===== src/rtl/mem_bus_master.sv =====
// ============================================================================
// mem_bus_master : command-FIFO fed, single-outstanding memory bus master
// Rev 1.0
// ============================================================================
`default_nettype none

module mem_bus_master #(
  parameter int          FIFO_DEPTH = 4,
  parameter logic [15:0] BASE_ADDR  = 16'h0010,
  parameter int          NUM_WORDS  = 10
) (
  input  logic        clk,
  input  logic        reset_n,
  input  logic        cmd_valid,
  output logic        cmd_ready,
  input  logic        cmd_op,
  input  logic [15:0] cmd_addr,
  input  logic [15:0] cmd_wdata,
  output logic        bus_valid,
  output logic        bus_op,
  output logic [15:0] bus_addr,
  output logic [15:0] bus_wr_data,
  input  logic [15:0] bus_rd_data,
  output logic        rsp_valid,
  input  logic        rsp_ready,
  output logic [15:0] rsp_data,
  output logic [15:0] rsp_addr,
  output logic        rsp_err,
  output logic [15:0] wr_cnt,
  output logic [15:0] rd_cnt,
  output logic        busy
);

  localparam int            c_aw        = $clog2(FIFO_DEPTH);
  localparam logic [c_aw:0] c_full_cnt  = (c_aw + 1)'(FIFO_DEPTH);
  localparam logic [c_aw:0] c_cnt_one   = (c_aw + 1)'(1);
  localparam logic [c_aw-1:0] c_ptr_one = c_aw'(1);
  localparam logic [16:0]   c_last_addr = {1'b0, BASE_ADDR} + 17'(NUM_WORDS) - 17'd1;

  typedef enum logic [1:0] {
    IDLE    = 2'd0,
    ISSUE   = 2'd1,
    WAIT_RD = 2'd2,
    RESP    = 2'd3
  } state_t;

  state_t            state_q;
  logic [32:0]       fifo_mem_q [FIFO_DEPTH];
  logic [c_aw-1:0]   wr_ptr_q;
  logic [c_aw-1:0]   rd_ptr_q;
  logic [c_aw:0]     count_q;
  logic              bus_valid_q;
  logic              bus_op_q;
  logic [15:0]       bus_addr_q;
  logic [15:0]       bus_wr_data_q;
  logic              rsp_valid_q;
  logic [15:0]       rsp_data_q;
  logic [15:0]       rsp_addr_q;
  logic              rsp_err_q;
  logic [15:0]       wr_cnt_q;
  logic [15:0]       rd_cnt_q;
  logic [15:0]       iss_addr_q;
  logic              iss_oor_q;

  logic              push;
  logic              pop;
  logic              head_op;
  logic [15:0]       head_addr;
  logic [15:0]       head_wdata;
  logic              head_oor;

  assign cmd_ready = (count_q != c_full_cnt);
  assign push      = cmd_valid && cmd_ready;
  assign pop       = (state_q == IDLE) && (count_q != '0);
  assign {head_op, head_addr, head_wdata} = fifo_mem_q[rd_ptr_q];
  // Range test in 17 bits so a map ending at 16'hFFFF cannot wrap.
  assign head_oor  = ({1'b0, head_addr} < {1'b0, BASE_ADDR}) ||
                     ({1'b0, head_addr} > c_last_addr);

  always_ff @(posedge clk) begin
    if (push) begin
      fifo_mem_q[wr_ptr_q] <= {cmd_op, cmd_addr, cmd_wdata};
    end
  end

  always_ff @(posedge clk) begin
    if (!reset_n) begin
      state_q       <= IDLE;
      wr_ptr_q      <= '0;
      rd_ptr_q      <= '0;
      count_q       <= '0;
      bus_valid_q   <= 1'b0;
      bus_op_q      <= 1'b0;
      bus_addr_q    <= 16'h0;
      bus_wr_data_q <= 16'h0;
      rsp_valid_q   <= 1'b0;
      rsp_data_q    <= 16'h0;
      rsp_addr_q    <= 16'h0;
      rsp_err_q     <= 1'b0;
      wr_cnt_q      <= 16'h0;
      rd_cnt_q      <= 16'h0;
      iss_addr_q    <= 16'h0;
      iss_oor_q     <= 1'b0;
    end else begin
      if (push) wr_ptr_q <= wr_ptr_q + c_ptr_one;
      if (pop)  rd_ptr_q <= rd_ptr_q + c_ptr_one;
      case ({push, pop})
        2'b10:   count_q <= count_q + c_cnt_one;
        2'b01:   count_q <= count_q - c_cnt_one;
        default: count_q <= count_q;
      endcase

      case (state_q)
        IDLE: begin
          if (pop) begin
            bus_valid_q   <= 1'b1;
            bus_op_q      <= head_op;
            bus_addr_q    <= head_addr;
            bus_wr_data_q <= head_op ? head_wdata : 16'h0;
            iss_addr_q    <= head_addr;
            iss_oor_q     <= head_oor;
            state_q       <= ISSUE;
          end
        end
        ISSUE: begin
          bus_valid_q   <= 1'b0;
          bus_op_q      <= 1'b0;
          bus_addr_q    <= 16'h0;
          bus_wr_data_q <= 16'h0;
          if (bus_op_q) begin
            wr_cnt_q <= wr_cnt_q + 16'd1;
            state_q  <= IDLE;
          end else begin
            state_q  <= WAIT_RD;
          end
        end
        WAIT_RD: begin
          // Memory registers read data one cycle after the strobe.
          rsp_data_q  <= bus_rd_data;
          rsp_addr_q  <= iss_addr_q;
          rsp_err_q   <= iss_oor_q;
          rsp_valid_q <= 1'b1;
          state_q     <= RESP;
        end
        RESP: begin
          if (rsp_ready) begin
            rsp_valid_q <= 1'b0;
            rd_cnt_q    <= rd_cnt_q + 16'd1;
            state_q     <= IDLE;
          end
        end
        default: state_q <= IDLE;
      endcase
    end
  end

  assign bus_valid   = bus_valid_q;
  assign bus_op      = bus_op_q;
  assign bus_addr    = bus_addr_q;
  assign bus_wr_data = bus_wr_data_q;
  assign rsp_valid   = rsp_valid_q;
  assign rsp_data    = rsp_data_q;
  assign rsp_addr    = rsp_addr_q;
  assign rsp_err     = rsp_err_q;
  assign wr_cnt      = wr_cnt_q;
  assign rd_cnt      = rd_cnt_q;
  assign busy        = (count_q != '0) || (state_q != IDLE);

endmodule

`default_nettype wire


===== config.mk =====
export PLATFORM = asap7
export DESIGN_NAME = mem_bus_master
export DESIGN_NICKNAME = d
export VERILOG_FILES = /design/src/rtl/mem_bus_master.sv
export SDC_FILE = /design/constraint.sdc
export NUM_CORES = 1
export LEC_CHECK = 0
export BUFFER_PORTS_ARGS = -buffer_cell BUFx2_ASAP7_75t_R
export CORE_MARGIN = 1
export CORE_UTILIZATION = 55
export CORNER = BC
export CTS_BUF_LIST = BUFx8_ASAP7_75t_R
export DETAILED_ROUTE_END_ITERATION = 8
export HOLD_SLACK_MARGIN = 12.0
export MAX_ROUTING_LAYER = M5
export PLACE_DENSITY = 0.78
export RECOVER_POWER = 25
export SYNTH_ARGS = -nofsm -noshare
export SYNTH_HDL_FRONTEND = slang
export SYNTH_SLANG_ARGS = --single-unit

===== constraint.sdc =====
# times in ps, capacitances in fF
create_clock -name clk -period 280 [get_ports clk]
set_input_delay 70 -clock clk [delete_from_list [all_inputs] [get_ports clk]]
set_output_delay 70 -clock clk [all_outputs]
set_load 1 [all_outputs]

Word-level counts from Yosys, hierarchy flattened
Memories as Yosys holds them, arrays and structs flattened. A register that Yosys moved wholly into a read port is not among the register bits.
Index checks and enable logic that the tools add are counted.
Storage, ports and cells
  flip-flop bits (word level): 126
  RAM bits: 132
  input port bits: 53
  output and inout bits: 102
  word-level logic and storage cells: 69
  memories kept: 1
Memory list
  fifo_mem_q: words 4, width 33, rd ports 1, clocked after Yosys merged registers in 1, write ports 1, RTL line 48  | logic [32:0] fifo_mem_q [FIFO_DEPTH];
Cells by class
  add/sub/neg operators: 6
  order comparisons: 2
  equal/unequal tests: 8
  multiplexer cells: 20
  reductions and logical operators: 16
Operators with widths (number)
  16-bit case mux with 2 select lines: 2
  16-bit 2-to-1 mux: 3
  16-bit by 1-bit adder with 16-bit output, second input constant: 2
  16-bit by 5-bit > comparator with 1-bit output, second input constant: 1
  16-bit by 5-bit less-than comparator with 1-bit output, second input constant: 1
  2-bit AND reduction: 6
  2-bit 2-to-1 mux: 5
  2-bit case mux with 4 select lines: 1
  2-bit nonzero test: 4
  2-bit equality test, second input constant: 3
  1-bit case mux with 2 select lines: 3
  3-bit case mux with 2 select lines: 1
  1-bit 2-to-1 mux: 5
  2-bit by 1-bit adder with 2-bit output, second input constant: 2
  2-bit by 1-bit equality test with 1-bit output, second input constant: 2
  2-bit != test, second input constant: 2
  3-bit by 1-bit adder with 3-bit output, second input constant: 1
  3-bit != test, second input constant: 1
  3-bit nonzero test: 1
  3-bit by 1-bit subtractor with 3-bit output, second input constant: 1
  1-bit logical AND: 2
  2-bit zero test: 1
  1-bit logical OR: 2

Depth between registers and ports, before layout
Gate-level depths: netlist of run 1.
  depth in word-level cells: 4
  mapped depth: 8
  depth with buffers taken out: 5

Worst setup path after synthesis of run 1
OpenSTA, ideal clock, no wires.
  path kind: input -> register
  start: input rsp_ready
  end: register rd_cnt_q[14], in the netlist rd_cnt[14]
  setup time: 15.2 ps
  data arrival time: 205.5 ps
  required time: 264.8 ps
  setup slack: 59.4 ps
  cell stages on the path: 6
  path buffers: 1
  cells stage by stage: INVx1 OR5x1 BUFx6f OR5x1 OAI21x1 OA211x2
Between the ends
  word-level cells in the longest chain between the ends: 1
Ends and longest elaborated chain
  start, declared: RTL line 25  | input logic rsp_ready,
  2-bit AND reduction (no source line)
  end signal, assigned: RTL line 148  | rd_cnt_q <= rd_cnt_q + 16'd1;
  end, declared: RTL line 61  | logic [15:0] rd_cnt_q;
Every way passes these cells.
A chain may end at the register's enable or synchronous reset.

Worst setup path in the final report of run 1
  start: register count_q[2]
  end: output busy
Between the ends
  word-level cells in the longest chain between the ends: 2
Ends and longest elaborated chain
  start, declared: RTL line 51  | logic [c_aw:0] count_q;
  start signal, assigned: RTL line 108  | 2'b10: count_q <= count_q + c_cnt_one;
  start signal, assigned: RTL line 109  | 2'b01: count_q <= count_q - c_cnt_one;
  start signal, assigned: RTL line 110  | default: count_q <= count_q;
  3-bit nonzero test: RTL line 167  | assign busy = (count_q != '0) || (state_q != IDLE);
  1-bit logical OR: RTL line 167
  end, declared: RTL line 31  | output logic busy
Every way passes these cells.

==> results of run 1 <==
layer usage:
layer	track usage	vias to the layer above
M7	-	-
M6	-	0
M5	0.03093	0
M4	0.02338	135
M3	0.1840	538
M2	0.2434	5776
M1	-	4487
cell families after synthesis:
kind of cell,synth area share
flip-flops,0.4624
AND/OR/NAND/NOR,0.2236
XOR/XNOR,0.01592
AO/OA/AOI/OAI,0.2087
buffers and inverters,0.08937
worst max path at each step:
stage          startpoint    endpoint  slack [ps]  depth (start not counted)
2_1_floorplan   rsp_ready  rd_cnt[14]          59                          6
3_3_place_gp    rsp_ready  rd_cnt[14]          35                          6
3_5_place_dp    rsp_ready  rd_cnt[14]          33                          6
4_1_cts        count_q[2]        busy          25                          3
5_1_grt        count_q[2]        busy          18                          3
6_report       count_q[2]        busy          26                          3
Yosys cell counts (2+ instances only):
library cell / instances / area share
BUFx2: 82 / 0.036
AO21x1: 154 / 0.082
BUFx3: 7 / 0.0037
OR2x2: 11 / 0.0059
NOR2x1: 146 / 0.078
OR4x1: 10 / 0.0062
OR5x1: 9 / 0.0064
DFFHQNx1: 260 / 0.46
XNOR2x2: 12 / 0.012
BUFx6f: 2 / 0.0018
NAND2x1: 100 / 0.053
OR3x1: 33 / 0.018
XNOR2x1: 3 / 0.0032
AND2x2: 32 / 0.017
OA211x2: 104 / 0.074
AND4x1: 34 / 0.021
AND3x1: 28 / 0.015
OAI21x1: 14 / 0.010
AOI21x1: 2 / 0.0014
INVx1: 175 / 0.047
OA21x2: 64 / 0.040
flip-flops by register name, indices dropped and copies added, names as in the netlist, 2 cells and up, named ones only:
register / flops
wr_cnt: 16
rd_cnt: 16
rsp_addr: 16
rd_ptr_q: 2
fifo_mem_q: 132
wr_ptr_q: 2
iss_addr_q: 16
bus_wr_data: 16
bus_addr: 16
state_q: 2
rsp_data: 16
count_q: 3
layout make-up:
type,count,area (µm²),share of cell area
Clock buffer,41,7.173,0.03924
Clock inverter,13,0.5978,0.003270
Inverter,175,7.655,0.04188
Multi-Input combinational cell,762,73.51,0.4022
Sequential cell,260,75.85,0.4149
Tap cell,126,3.674,0.02010
Timing Repair Buffer,183,14.33,0.07841
worst max-delay path: stages, from the launching register on:
cell,delay [ps]
DFFHQNx1,54
AND3x1,31
NAND2x1,17
BUFx2,17
power by group:
group          leakage [nW]  internal (W)  total, W  switching [W]
sequential             41.7       0.00212   0.00239       0.000265
clock                  6.49      0.000667   0.00116       0.000492
combinational          66.9      0.000996   0.00197       0.000977
cell usage in the layout, fill, tap and decap left out:
master,netlist,final
NOR2x1,146,146
BUFx8,0,41
AO21x1,154,154
INVx2,0,2
OR3x2,1,1
NOR3x1,1,1
AND4x1,34,34
OA21x2,64,64
BUFx6f,2,11
BUFx3,7,13
OR2x2,11,11
INVx1,175,186
DFFHQNx3,0,1
XNOR2x2,12,12
XOR2x2,1,1
AOI21x1,2,2
AND2x4,1,1
DFFHQNx1,260,259
AND2x2,32,32
OR5x1,9,9
OA211x2,104,104
AND3x1,28,27
NAND2x1,100,100
OA31x2,1,1
BUFx2,82,159
OR3x1,33,33
AND3x2,1,2
OR4x1,10,10
OAI21x1,14,14
XNOR2x1,3,3
through the flow:
step / cell area (µm²) / std cells
2_1_floorplan: 164.0 / 1289
3_3_place_gp: 175.2 / 1506
3_5_place_dp: 175.2 / 1506
4_1_cts: 183.0 / 1560
5_1_grt: 182.8 / 1560
6_report: 182.8 / 1560
==> flow_summary.yaml, run 1 <==
detailed_routing:
  postRouteAntennaNets: 0
  viasPerCell: 7.010
  drtIter0Drc: 218
  drt-total-wl_um: 3040
  wl_m3_um: 1337
  wl_m2_um: 1258
  drc: 0
  top_layer_used: "M5"
  first_pass_iters: 4
  routedWlPerCell_um: 1.949
  wl_m4_um: 289
  via_count: 10936
timing:
  finalSetupViolCount: 0
  fin_ws_ps: 25.71
  fin_setup_tns_ps: 0
  worst_pin_slew_ps: 125.6
  drv_slew: 0
  skew_ps: 4.724
  hold_violations: 0
  fmax_ghz: 3.933
  post-route-period-util: 0.9082
  rsz0062_at_grt: "no"
  slew_headroom: 0.6074
  fin_crit_ps: 254.3
  holdWs_ps: 22.83
final_layout:
  area.growth.synth_to_final_pct: 11.48
  diodes: 0
  nNetsFinal: 1465
  fill_cells: 1555
  drive_gt1_frac: 0.3180
  final_util: 0.6238
global_routing:
  grt_pass1_vias: 9957
  grt_start_max_net_pins: 50
  grt_pass1_wl_um: 4857
  overflow: 0
  track_usage: 0.1280
power:
  power.leakage_nw: 115.1
  power.total_w: 0.005518
  power_density_nw_per_um2: 30190
  ir_worst_vdd_mv: 9.612
clock_network:
  post_cts_resized: 0
  cts.htree.levels: 1
  postCtsHoldBufs: 0
  post-cts-setup-buffers: 0
  cts.sinks: 260
  cts_buffers: 30
  cts_tree: "done"
  root_buffer: "BUFx8"
  clk_path_buf_depth: 3
  cts.reportedPaths.clkPinSlew_ps: 12
  clk_latency_ps: 64
synthesis:
  ys_seq_elements: 260
  ys_warn_count: 1
  synthCells: 1289
  yosysSeqAreaShare: 0.4624
  ys.flop_type: "DFFHQNx1"
  synthesis.nets: 1342
  async_flop_share: 0
  avgSynthCellArea_um2: 0.1272
  ys_types: 28
  syn-cell-area_um2: 164.0
die:
  coreArea_um2: 293.0
  fp.dieH_um: 19.27
  initial_utilization: 0.5596
  dieArea_um2: 371.2
  rows: 63
  pin_count: 155
  die-width_um: 19.27
flow_run:
  maxCapViolCount: 0
setup_path:
  rr_worst_depth: 6
  endpoint_kind: "output pin"
  regToRegSetupSlack_ps: 36
  path_class: "flop to output pin"
  arrival_ps: 184
  cp.required_ps: 210
  cp_max_fo: 7
  cp-start-kind: "flop"
  r2r_end: "fifo_mem_q[0][11]"
  r2r-start: "count_q[0]"
placement:
  io_buffers: 154
  gp_congestion: 0.6227
  hpwl_um: 2031
  place_ws_ps: 32.85
run_status:
  status: "complete, no violations"
worst_hold_path:
  min_from: "cmd_wdata[5]"
  min_path_cells: 2
  min_path_type: "input pin to flop"
  hold_path_end: "fifo_mem_q[0][5]"
Note: power is estimated with default switching activity, not from simulation.
==> run 2, diff against run 1 <==
Settings changed: CTS_BUF_LIST BUFx8_ASAP7_75t_R to BUFx4_ASAP7_75t_R.
==> flow_summary.yaml, run 2 (synthesis results as in run 1) <==
power:
  ir_worst_vdd_mv: 9.403
  clkPwrFrac: 0.197
  switching_power_w: 0.001726
  swShare: 0.3182
  power.internal_w: 0.003697
  pwr-share-seq: 0.440
  pwr-share-comb: 0.364
  power_density_nw_per_um2: 29770
  power.leakage_nw: 113.8
clock_network:
  clk_path_buf_depth: 3
  cts.sinks: 260
  root_buffer: "BUFx4"
  cts.htree.levels: 2
  cts.reportedPaths.clkPinSlew_ps: 14
  cts_buffers: 45
  postCtsHoldBufs: 0
  post_cts_resized: 0
  cts_tree: "done"
  post-cts-setup-buffers: 0
  clk_latency_ps: 70
placement:
  io_buffers: 154
  placed_cells: 1506
  hpwl_um: 2031
  gp_congestion: 0.6227
timing:
  fin_setup_tns_ps: 0
  hold_violations: 0
  rsz0062_at_grt: "no"
  fin_crit_ps: 259.8
  drv_slew: 0
  fmax_ghz: 3.849
  skew_ps: 4.933
  post-route-period-util: 0.9279
  holdWs_ps: 16.41
  slew_headroom: 0.5430
  finalSetupViolCount: 0
  worst_pin_slew_ps: 146.2
final_layout:
  nNetsFinal: 1480
  final_util: 0.6215
  area.growth.synth_to_final_pct: 11.07
  largest-register: "fifo_mem_q"
  layout_common_cells: "259 x DFFHQNx1, 175 x INVx1, 160 x BUFx2, 154 x AO21x1, 146 x NOR2x1"
  diodes: 0
  instances_no_fill: 1577
  largest_reg_flops: 132
  final_common_cell: "DFFHQNx1"
  drive_gt1_frac: 0.3336
die:
  rows: 63
  fp.dieH_um: 19.27
  die-width_um: 19.27
  initial_utilization: 0.5596
  dieArea_um2: 371.2
  coreArea_um2: 293.0
  pin_count: 155
detailed_routing:
  routedWlPerCell_um: 1.930
  postRouteAntennaNets: 0
  first_pass_iters: 4
  via_count: 11041
  drtIter0Drc: 206
  drc: 0
  viasPerCell: 7.001
  drt-total-wl_um: 3043
global_routing:
  track_usage: 0.1287
  overflow: 0
  grt_pass1_wl_um: 4868
  grt_pass1_vias: 10100
  grt_start_max_net_pins: 50
worst_hold_path:
  min_path_type: "input pin to flop"
setup_path:
  slowest_stage: "DFFHQNx1"
  path_class: "flop to output pin"
  cp_cell_sequence: "AND3x1 -> NAND2x1 -> BUFx2"
  cp-start-kind: "flop"
  arrival_ps: 190
  cpPeakStageDelay_ps: 54
  cp_max_fo: 7
  cp.required_ps: 210
  critical_path.top_delay_family: "flip-flops"
  worst-path-buf-inv: 1
  endpoint_kind: "output pin"
run_status:
  status: "complete, no violations"
flow_run:
  maxCapViolCount: 0
[run 2: final timing paths]
| kind | from | endpoint | slack (ps) | depth (start not counted) |
|---|---|---|---|---|
| max reg2reg | count_q[0] | fifo_mem_q[2][13] | 35 | 6 |
| max | count_q[2] | busy | 20 | 3 |
| min reg2reg | wr_cnt[11] | wr_cnt[11] | 42 | 1 |
| min | cmd_addr[13] | fifo_mem_q[2][29] | 16 | 2 |
[run 2: worst reg2reg max path, stage delays in order (launching register included)]
cell and delay (ps):
DFFHQNx1 52, NAND2x1 24, OA21x2 26, AND3x2 24, BUFx2 64, NOR2x1 32, AO21x1 19
[run 2: cell type report]
cell class / instances / area [µm²]
Fill cell: 1560 / 110.9
Clock buffer: 69 / 7.042
Clock inverter: 2 / 0.1312
Inverter: 175 / 7.655
Sequential cell: 260 / 75.85
Multi-Input combinational cell: 762 / 73.51
Timing Repair Buffer: 183 / 14.26
Tap cell: 126 / 3.674
[run 2: metal layers]
metal | GRT usage | wire [µm]
M2 | 0.2408 | 1251
M5 | 0.03561 | 159
M6 | - | 0
M4 | 0.02562 | 294
M3 | 0.1833 | 1337
M7 | - | 0
[run 2: power groups by stage]
stage | Combinational [W] | Clock, W | Sequential (W)
final | 0.00197 | 0.00107 | 0.00238
after global routing | 0.00207 | 0.00112 | 0.00241
after CTS | 0.00198 | 0.00107 | 0.00239
after detailed placement | 0.00197 | 0 | 0.00243
after global placement | 0.00196 | 0 | 0.00243
after floorplan | 0.00168 | 0 | 0.00240
[run 2: through the flow]
step | area (µm²) | setup WS, ps | power [W]
2_1_floorplan | 164.0 | 59.35 | 0.004070
3_3_place_gp | 175.2 | 35.20 | 0.004389
3_5_place_dp | 175.2 | 32.85 | 0.004406
4_1_cts | 182.4 | 16.77 | 0.005442
5_1_grt | 182.1 | 10.32 | 0.005598
6_report | 182.1 | 20.18 | 0.005423
